<file path="src/rtl/door_ctrl_param.sv">
// door_ctrl_param: parametrised N-leaf sliding-door controller with hold timer, motion
// watchdog, lock/bolt and intrusion alarm. Optional alarm auto-clear: DOOR_ALARM_AUTOCLR_EN.
module door_ctrl_param #(
  parameter int LEAVES         = 2,
  parameter int HOLD_CYCLES    = 4,
  parameter int MOTION_TIMEOUT = 16,
  parameter int MAX_ATTEMPTS   = 3,
  parameter int ALARM_CYCLES   = 8
) (
  input  logic              clk,
  input  logic              reset,
  input  logic              pa,
  input  logic              pp,
  input  logic              mo,
  input  logic              lk,
  input  logic [LEAVES-1:0] lim_o,
  input  logic              lim_c,
  output logic              mot_o,
  output logic              mot_c,
  output logic              bt,
  output logic              alarm,
  output logic              fault,
  output logic [2:0]        state
);

  localparam int HW = $clog2(HOLD_CYCLES + 1);
  localparam int MW = $clog2(MOTION_TIMEOUT + 1);
  localparam int AW = $clog2(MAX_ATTEMPTS + 1);

  localparam logic [HW-1:0] HOLD_LOAD   = HW'(HOLD_CYCLES);
  localparam logic [MW-1:0] MOTION_LAST = MW'(MOTION_TIMEOUT - 1);
  localparam logic [AW-1:0] ATT_MAX     = AW'(MAX_ATTEMPTS);
  localparam logic [AW-1:0] ATT_PRE     = AW'(MAX_ATTEMPTS - 1);

  if (LEAVES < 1 || HOLD_CYCLES < 1 || MOTION_TIMEOUT < 2 ||
      MAX_ATTEMPTS < 1 || ALARM_CYCLES < 1) begin : g_bad_params
    $error("door_ctrl_param: parameter out of range");
  end

  typedef enum logic [2:0] {
    S_CLOSED  = 3'd0,
    S_OPENING = 3'd1,
    S_OPEN    = 3'd2,
    S_CLOSING = 3'd3,
    S_LOCKED  = 3'd4,
    S_FAULT   = 3'd5
  } state_t;

  state_t        state_q, state_d;
  logic [MW-1:0] motion_q, motion_d;
  logic [HW-1:0] hold_q, hold_d;
  logic [AW-1:0] attempts_q, attempts_d;
  logic          alarm_q, alarm_d;
  logic          mo_q;
  logic          mo_rise;
  logic          alarm_set;

`ifdef DOOR_ALARM_AUTOCLR_EN
  localparam int TW = $clog2(ALARM_CYCLES + 1);
  localparam logic [TW-1:0] ALARM_LOAD = TW'(ALARM_CYCLES);
  logic [TW-1:0] alarm_tmr_q, alarm_tmr_d;
`endif

  assign mo_rise = mo & ~mo_q;

  always_comb begin
    state_d    = state_q;
    motion_d   = motion_q;
    hold_d     = hold_q;
    attempts_d = attempts_q;
    alarm_set  = 1'b0;

    case (state_q)
      S_CLOSED: begin
        if (pa | mo) begin
          state_d  = S_OPENING;
          motion_d = '0;
        end else if (lk) begin
          state_d = S_LOCKED;
        end
      end
      S_OPENING: begin
        if (&lim_o) begin
          state_d = S_OPEN;
          hold_d  = HOLD_LOAD;
        end else if (motion_q == MOTION_LAST) begin
          state_d = S_FAULT;
        end else begin
          motion_d = motion_q + MW'(1);
        end
      end
      S_OPEN: begin
        if (pa | pp) begin
          hold_d = HOLD_LOAD;
        end else if (hold_q == HW'(1)) begin
          state_d  = S_CLOSING;
          motion_d = '0;
        end else begin
          hold_d = hold_q - HW'(1);
        end
      end
      S_CLOSING: begin
        // Someone in the way always reopens, even if the closed limit trips this cycle.
        if (pa | pp) begin
          state_d  = S_OPENING;
          motion_d = '0;
        end else if (lim_c) begin
          state_d = S_CLOSED;
        end else if (motion_q == MOTION_LAST) begin
          state_d = S_FAULT;
        end else begin
          motion_d = motion_q + MW'(1);
        end
      end
      S_LOCKED: begin
        if (!lk) begin
          state_d    = S_CLOSED;
          attempts_d = '0;
        end else if (mo_rise && attempts_q != ATT_MAX) begin
          attempts_d = attempts_q + AW'(1);
          alarm_set  = (attempts_q == ATT_PRE);
        end
      end
      S_FAULT: begin
        state_d = S_FAULT;
      end
      default: begin
        state_d = S_FAULT;
      end
    endcase

    alarm_d = alarm_q | alarm_set;

`ifdef DOOR_ALARM_AUTOCLR_EN
    alarm_tmr_d = alarm_tmr_q;
    if (alarm_set) begin
      alarm_tmr_d = ALARM_LOAD;
    end else if (alarm_q) begin
      // Expiry also rearms the attempt counter so a fresh series is needed.
      if (alarm_tmr_q == TW'(1)) begin
        alarm_d     = 1'b0;
        attempts_d  = '0;
        alarm_tmr_d = '0;
      end else begin
        alarm_tmr_d = alarm_tmr_q - TW'(1);
      end
    end
`endif
  end

  always_ff @(posedge clk or posedge reset) begin
    if (reset) begin
      state_q    <= S_CLOSED;
      motion_q   <= '0;
      hold_q     <= '0;
      attempts_q <= '0;
      alarm_q    <= 1'b0;
      mo_q       <= 1'b0;
    end else begin
      state_q    <= state_d;
      motion_q   <= motion_d;
      hold_q     <= hold_d;
      attempts_q <= attempts_d;
      alarm_q    <= alarm_d;
      mo_q       <= mo;
    end
  end

`ifdef DOOR_ALARM_AUTOCLR_EN
  always_ff @(posedge clk or posedge reset) begin
    if (reset) begin
      alarm_tmr_q <= '0;
    end else begin
      alarm_tmr_q <= alarm_tmr_d;
    end
  end
`endif

  assign mot_o = (state_q == S_OPENING);
  assign mot_c = (state_q == S_CLOSING);
  assign bt    = (state_q == S_LOCKED);
  assign fault = (state_q == S_FAULT);
  assign alarm = alarm_q;
  assign state = state_q;

endmodule

</file>
<file path="config.mk">
export PLATFORM = ihp-sg13g2
export DESIGN_NAME = door_ctrl_param
export DESIGN_NICKNAME = d
export VERILOG_FILES = /design/src/rtl/door_ctrl_param.sv
export SDC_FILE = /design/constraint.sdc
export NUM_CORES = 1
export LEC_CHECK = 0
export BUFFER_PORTS_ARGS = -buffer_cell sg13g2_buf_4
export CAP_MARGIN = 20
export CELL_PAD_IN_SITES_DETAIL_PLACEMENT = 0
export CELL_PAD_IN_SITES_GLOBAL_PLACEMENT = 1
export CORE_MARGIN = 20
export CORE_UTILIZATION = 43
export CTS_CLUSTER_DIAMETER = 150
export CTS_CLUSTER_SIZE = 6
export DETAILED_ROUTE_END_ITERATION = 10
export GPL_TIMING_DRIVEN = 1
export PLACE_DENSITY_LB_ADDON = 0.1
export SETUP_SLACK_MARGIN = 0.05
export SLEW_MARGIN = 20
export SYNTH_ARGS = -nofsm -noshare
export SYNTH_HDL_FRONTEND = slang
export SYNTH_SLANG_ARGS = --single-unit
</file>
<file path="constraint.sdc">
create_clock -name clk -period 1.3 [get_ports clk]
set_input_delay 0.065 -clock clk [delete_from_list [all_inputs] [get_ports clk]]
set_output_delay 0.065 -clock clk [all_outputs]
set_load 0.005 [all_outputs]
</file>
Word-level counts from Yosys, hierarchy flattened. Index checks and enable logic that the tools add are counted. Widths: inputs -> output; s select.

Add/subtract/negate cells: 3. Eq/ne operators: 19. Mux-type cells: 27. Bitwise logic cells: 5. Reduce and logical (&&, ||, !) cells: 9.

Operator list (count): $mux 3 (12); $mux 5 (7); $pmux 5 s4 (1); $pmux 3 s5 (1); $ne 2x2->1 const B (6); $eq 3x1->1 const B (2); $eq 3x2->1 const B (2); $eq 3x3->1 const B (2); $ne 3x3->1 const B (2); $pmux 3 s2 (1); $reduce_and 6->1 (1); $add 5x1->5 const B (1); $eq 5x4->1 const B (1); $mux 2 (2); $ne 2x1->1 const B (2); $reduce_and 2->1 (2); $reduce_and 4->1 (1); $reduce_bool 4->1 (1); $logic_not 3->1 (1); $mux 1 (3); $ne 3x2->1 const B (1); $or 1x1->1 (3); $reduce_and 3->1 (1); $sub 3x1->3 const B (1); 6 further kinds (6).

Flip-flop bits (word level): 15. Input port bits: 9. Output and inout bits: 8. Logic and storage cells: 69.

Longest topological paths before layout. Gate-level depths: netlist of run 1.

Depth in word-level cells: 7. Depth in mapped cells: 6. Mapped depth without buffers: 5.

Least setup slack after synthesis of run 1. Ideal clock, no wire load.

Path type: register -> register. Start: register state_q[1], in the netlist state[1]. End: register motion_q[0]. Library setup time: 0.122 ns. Data arrival time: 0.865 ns. Data required time: 1.178 ns. Path slack: 0.313 ns. Stages on the path, launching flop included: 6. Buffers on the path: 0. Clock period less this slack: 0.987 ns. Cell sequence: dfrbpq_1 -> a21o_1 -> a221oi_1 -> or2_2 -> and2_2 -> mux2_1.

Cells in the longest elaborated chain, start to end: 3. Elaborated cells between the ends (all ways): 12. Those cells by class: eq/ne (8); mux (1); reduce/logical (3).

RTL lines: start: declaration (RTL line 49) `state_t state_q, state_d;`; start signal: assignment (RTL line 160) `state_q <= state_d;`; $eq 3x2->1 (tied with other cells) (RTL line 73) `case (state_q)`; $ne 3x2->1 (no source line) (tied with other cells); $reduce_and 6->1 (no source line); end signal: assignment (RTL line 161) `motion_q <= motion_d;`; end: declaration (RTL line 50) `logic [MW-1:0] motion_q, motion_d;`.

Parallel ways exist; a longest one is shown, timed or not. A chain may end at the register's enable or synchronous reset.

Worst setup path in the final report of run 1.
Start: register state_q[0], in the netlist state[0]. End: register motion_q[0].

Same word-level chain as after synthesis.

==> run metrics, run 1 <==
initial antenna violation count 0; Yosys warnings 1; DP HPWL around 2400 um; LEAKAGE 107 nW; final instance area 1980 sq um; total clock buffers created by CTS 5; top cells by area, synth dfrbpq_1 (44%), a21oi_1 (8.7%), o21ai_1 (6.6%); top-count cell post-synth a21oi_1; Initial Util 0.473; clk root buf buf_2; Main synth FF type dfrbpq_1; Seq cells post-synth 15; achievable clock frequency 900 MHz; final setup fails 0; Synth Area per Inst 14.3 sq um; area grow syn2layout 19.1%; Pins Over Slew Limit 0; largest net degree at the start of global routing 9; H-tree levels 2; worst skew pair latency 190 ps; Synth cell types 25; WP data required 1370 ps; antenna cells 0; kind of start point of the critical path register; Vias ~840; first-pass GRT wire length approximately 5300 um; Yosys top cell by area dfrbpq_1; row cnt 15; pre-CTS setup slack about 180 ps; DRC errors left 0; chip width 102 um; grt ovf 0; CTS sink cnt 15; maximum buffer depth of the clock tree 2; critical path data arrival time around 1200 ps; core area 3510 sq um; I/O Pins 17; final worst slack approximately 190 ps; Metal3 wire length 1480 um; vias per cell 5.88; Final Hold Viols 0; Max Cap Viol 0; Mapped Nets 125; Max FO, Critical Path 6; Tap Count 0; Hold Path Class in2reg; Die H 102 um; IR drop worst, VDD 4.90 mV; RSZ-0062 raised after global routing no; DR pass1 iterations 4; Total Nets Final 153; slew margin rel. 0.916; Detailed Route Iter0 Violations 57; number of global-route vias before repair 923; # fillers between 150 and 200; Metal4 routed WL 39 um; setup TNS 0 ps; Post-DRT Antenna Nets 0; WS Path Type reg2reg; Synth top cells by count a21oi_1 (16), dfrbpq_1 (15), inv_1 (14); Port Buffers 16; element type at the critical path end register; drt wl/cell roughly 21 um; Seq/Total Area, Yosys 0.442; Worst-path clk slew 50 ps; max-fanout violation count 0; RD Place Congestion 0.531; Power Density 916 nW/um^2; final WL approximately 3000 um; share of layout cells above drive strength 1 0.224; mapped cell area 1660 sq um; min Tclk post-route 1110 ps; die area approximately 10000 sq um; Mapped Cells 116; All-Layer GR Usage 0.0459; placed cell areas between 1500 and 2000 sq um; Metal2 WL 1520 um; status finished, final reports clean; Clock Skew around 5.7 ps; CTS tree built; worst slew pin tran 211 ps; Hold WS 64.8 ps; fin crit share 0.855; Yosys top cell area share 0.442
-- where the power goes --
group / switching, mW / internal (mW) / total (mW)
registers: 0.0950 / 0.851 / 0.946
logic: 0.331 / 0.353 / 0.685
clock network: 0.105 / 0.0782 / 0.183
total: 0.531 / 1.28 / 1.81
-- final cells by class --
cell class              instances  area [sq um]  area share
repair buffers                 23           298       0.150
flip-flops and latches         15           737       0.372
clock inverters                 1          5.44     0.00275
clock buffers                   5          45.4      0.0229
inverters                      14          76.2      0.0385
multi-input cells              85           818       0.413
-- layer usage --
layer   global-route usage  vias up  part of all wire
Metal1                   -      461                 -
Metal5                   0        -                 0
Metal4                   0        0             0.013
Metal3              0.0776       11              0.49
Metal2               0.110      369              0.50
-- critical path, stage by stage, from the launching register on --
cell,delay [ps]
dfrbpq_1,220
buf_1,140
nor2_2,70
a221oi_1,140
or2_2,130
and2_2,130
mux2_1,160
-- final timing paths --
| kind | endpoint | startpoint | depth (start not counted) | slack, ps |
|---|---|---|---|---|
| min | attempts_q[0]$_DFFE_PP0P_ | lk | 3 | 60 |
| max reg2reg | motion_q[0]$_DFFE_PP0P_ | state[0]$_DFFE_PP0P_ | 6 | 190 |
| max | motion_q[0]$_DFFE_PP0P_ | state[0]$_DFFE_PP0P_ | 6 | 190 |
| min in group asynchronous | state[1]$_DFFE_PP0P_ | reset | 2 | 250 |
| min reg2reg | attempts_q[1]$_DFFE_PP0P_ | attempts_q[1]$_DFFE_PP0P_ | 2 | 310 |
| max in group asynchronous | motion_q[3]$_DFFE_PP0P_ | reset | 3 | 840 |
-- repair_timing --
item	CTS	global route
resized for setup	0	2
endpoints found under the hold margin	1	0
setup buffers	0	0
endpoints found under the setup margin	0	1
hold buffers	1	0
-- metrics by stage --
step,std cells,power [mW],utilization
after floorplan,116,1.39,-
after global placement,136,1.63,0.544
after detailed placement,136,1.63,0.544
after CTS,143,1.82,0.563
after global routing,143,1.96,0.564
final,143,1.81,0.564
-- sequential cells by signal (all words and copies together), names as in the netlist --
signal and count:
mo_q 1, motion_q 5, hold_q 3, alarm 1, attempts_q 2, state 3
-- cells in the final DEF, fill, tap and decap left out, types with 4 or more instances in the layout --
| cell | Yosys | final |
|---|---|---|
| a21oi_1 | 16 | 16 |
| nor2_1 | 6 | 6 |
| dfrbpq_1 | 15 | 14 |
| a22oi_1 | 4 | 4 |
| buf_2 | 1 | 8 |
| nand2_1 | 7 | 7 |
| and2_1 | 4 | 4 |
| or2_1 | 4 | 4 |
| buf_4 | 0 | 16 |
| inv_1 | 14 | 15 |
| nand3_1 | 7 | 7 |
| o21ai_1 | 12 | 12 |
-- cells by family after synthesis --
kind of cell           share of synthesized area
flip-flops                                 0.442
buffers and inverters                     0.0655
AND/OR/NAND/NOR                            0.267
multiplexers                              0.0218
AO/OA/AOI/OAI                              0.203
(Power assumes the default switching activity.)
==> run 2, diff against run 1 <==
--- a/config.mk
+++ b/config.mk
@@ -15,7 +15,7 @@
 export CTS_CLUSTER_SIZE = 6
 export DETAILED_ROUTE_END_ITERATION = 10
 export GPL_TIMING_DRIVEN = 1
-export PLACE_DENSITY_LB_ADDON = 0.1
+export PLACE_DENSITY = 0.83
 export SETUP_SLACK_MARGIN = 0.05
 export SLEW_MARGIN = 20
 export SYNTH_ARGS = -nofsm -noshare
==> run 2 against run 1 <==
Clock power hardly changed. Critical path depth unchanged. Power rose by 0.77%. Worst hold slack better by 35 ps. Die area did not move. Design area decreased by 0.64%. Final cell count shrank 0.70%. Combinational power grew 3.2%. Routed wire length grew 8.0%. Sequential power decreased by 1%. Register-to-register slack barely moved. Utilization decreased by 0.36 points. Largest cell class unchanged.
==> run metrics, run 2 (synthesis results as in run 1) <==
row cnt 15; Final Hold Viols 0; slowest stage cell, crit path dfrbpq_1; DP HPWL about 2600 um; H-tree levels 2; element type at the critical path end register; max-fanout violation count 0; final core utilization 0.560; maximum buffer depth of the clock tree 2; grt ovf 0; core area 3510 sq um; Die H 102 um; Clock Skew between 10 and 15 ps; Initial Util 0.473; Post-DRT Antenna Nets 0; Max FO, Critical Path 6; Top reg by flops motion_q; Max Cap Viol 0; CTS resizes 0; fin crit share 0.860; Total Nets Final 152; LEAKAGE 104 nW; Post-CTS Setup Inserts 0; IR drop worst, VDD ~5.7 mV; most frequent cells in the layout a21oi_1 (16), buf_4 (16), inv_1 (15), dfrbpq_1 (15), o21ai_1 (12); Metal4 routed WL 57 um; achievable clock frequency between 800 and 900 MHz; I/O Pins 17; area grow syn2layout 18.3%; initial antenna violation count 0; critical path data arrival time 1190 ps; Vias 880; min Tclk post-route 1120 ps; delay-heaviest family, CP simple AND/OR/NAND/NOR gates; first-pass GRT wire length 5440 um; Metal3 wire length 1510 um; largest net degree at the start of global routing 9; total clock buffers created by CTS 5; Crit path buffers/inverters 2; Detailed Route Iter0 Violations 50; All-Layer GR Usage 0.0478; max reg flops 5; status finished, final reports clean; worst skew pair latency 190 ps; drt wl/cell between 20 and 25 um; Pins Over Slew Limit 0; # fillers 214; chip width 102 um; DRC errors left 0; kind of start point of the critical path register; WS Path Type reg2reg; Cell Chain, Critical Path buf_1 > nand2b_1 > nor2b_1 > inv_1 > a21oi_1 > mux2_1; Top Layer Used Metal4; number of global-route vias before repair 884; Power Density 929 nW/um^2; share of layout cells above drive strength 1 0.204; Hold Path Class in2reg; Tap Count 0; setup TNS 0 ps; Worst-path clk slew ~60 ps; Port Buffers 16; vias per cell 6.20; final WL 3290 um; CTS tree built; final setup fails 0; RSZ-0062 raised after global routing no; die area around 10000 sq um; slew margin rel. 0.916; clk root buf buf_2; RD Place Congestion between 0.4 and 0.5; slowest stage delay, CP between 200 and 300 ps; antenna cells 0; WP data required 1370 ps; Metal2 WL 1720 um; DR pass1 iterations 4; Hold WS roughly 100 ps; CTS sink cnt 15; worst slew pin tran about 210 ps
## run 2: routing by layer
metal	global-route usage	vias to the layer above
Metal5	0	-
Metal3	0.0766	10
Metal2	0.120	406
Metal1	-	464
Metal4	0	0
## run 2: path summary, 6_finish.rpt
path,start,to,slack (ps),cells past startpoint
setup / recovery,state[0]$_DFFE_PP0P_,motion_q[0]$_DFFE_PP0P_,180,6
hold / removal,lk,attempts_q[0]$_DFFE_PP0P_,100,3
setup reg to reg,state[0]$_DFFE_PP0P_,motion_q[0]$_DFFE_PP0P_,180,6
hold reg to reg,motion_q[4]$_DFFE_PP0P_,motion_q[4]$_DFFE_PP0P_,300,2
max in group asynchronous,reset,motion_q[4]$_DFFE_PP0P_,840,3
min in group asynchronous,reset,alarm$_DFF_PP0_,250,2
## run 2: cell type report
cell class              instances  area (sq um)  share of cell area
multi-input cells              85           818               0.416
clock buffers                   5          45.4              0.0231
repair buffers                 22           287               0.146
flip-flops and latches         15           735               0.374
inverters                      14          76.2              0.0387
clock inverters                 1          5.44             0.00277
## run 2: repair_timing
| item | 4_1_cts | 5_1_grt |
|---|---|---|
| endpoints found under the setup margin | 0 | 0 |
| endpoints found under the hold margin | 1 | 0 |
| hold buffers | 1 | 0 |
## run 2: metrics by stage
| stage | total power, mW | worst slack [ps] | cell area, sq um | instances |
|---|---|---|---|---|
| after floorplan | 1.39 | 313 | 1660 | 116 |
| after global placement | 1.63 | 257 | 1900 | 135 |
| after detailed placement | 1.65 | 224 | 1900 | 135 |
| after CTS | 1.84 | 198 | 1970 | 142 |
| after global routing | 1.96 | 60.9 | 1970 | 142 |
| final | 1.83 | 182 | 1970 | 142 |
## run 2: power by group
part / switching, mW / internal, mW
logic: 0.359 / 0.348
registers: 0.0865 / 0.849
clock network: 0.107 / 0.0783
total: 0.552 / 1.28
## run 2: worst register-to-register path: stages, from the launching register on
cell	delay (ps)
dfrbpq_1	250
buf_1	150
nand2b_1	150
nor2b_1	210
inv_1	70
a21oi_1	70
mux2_1	100
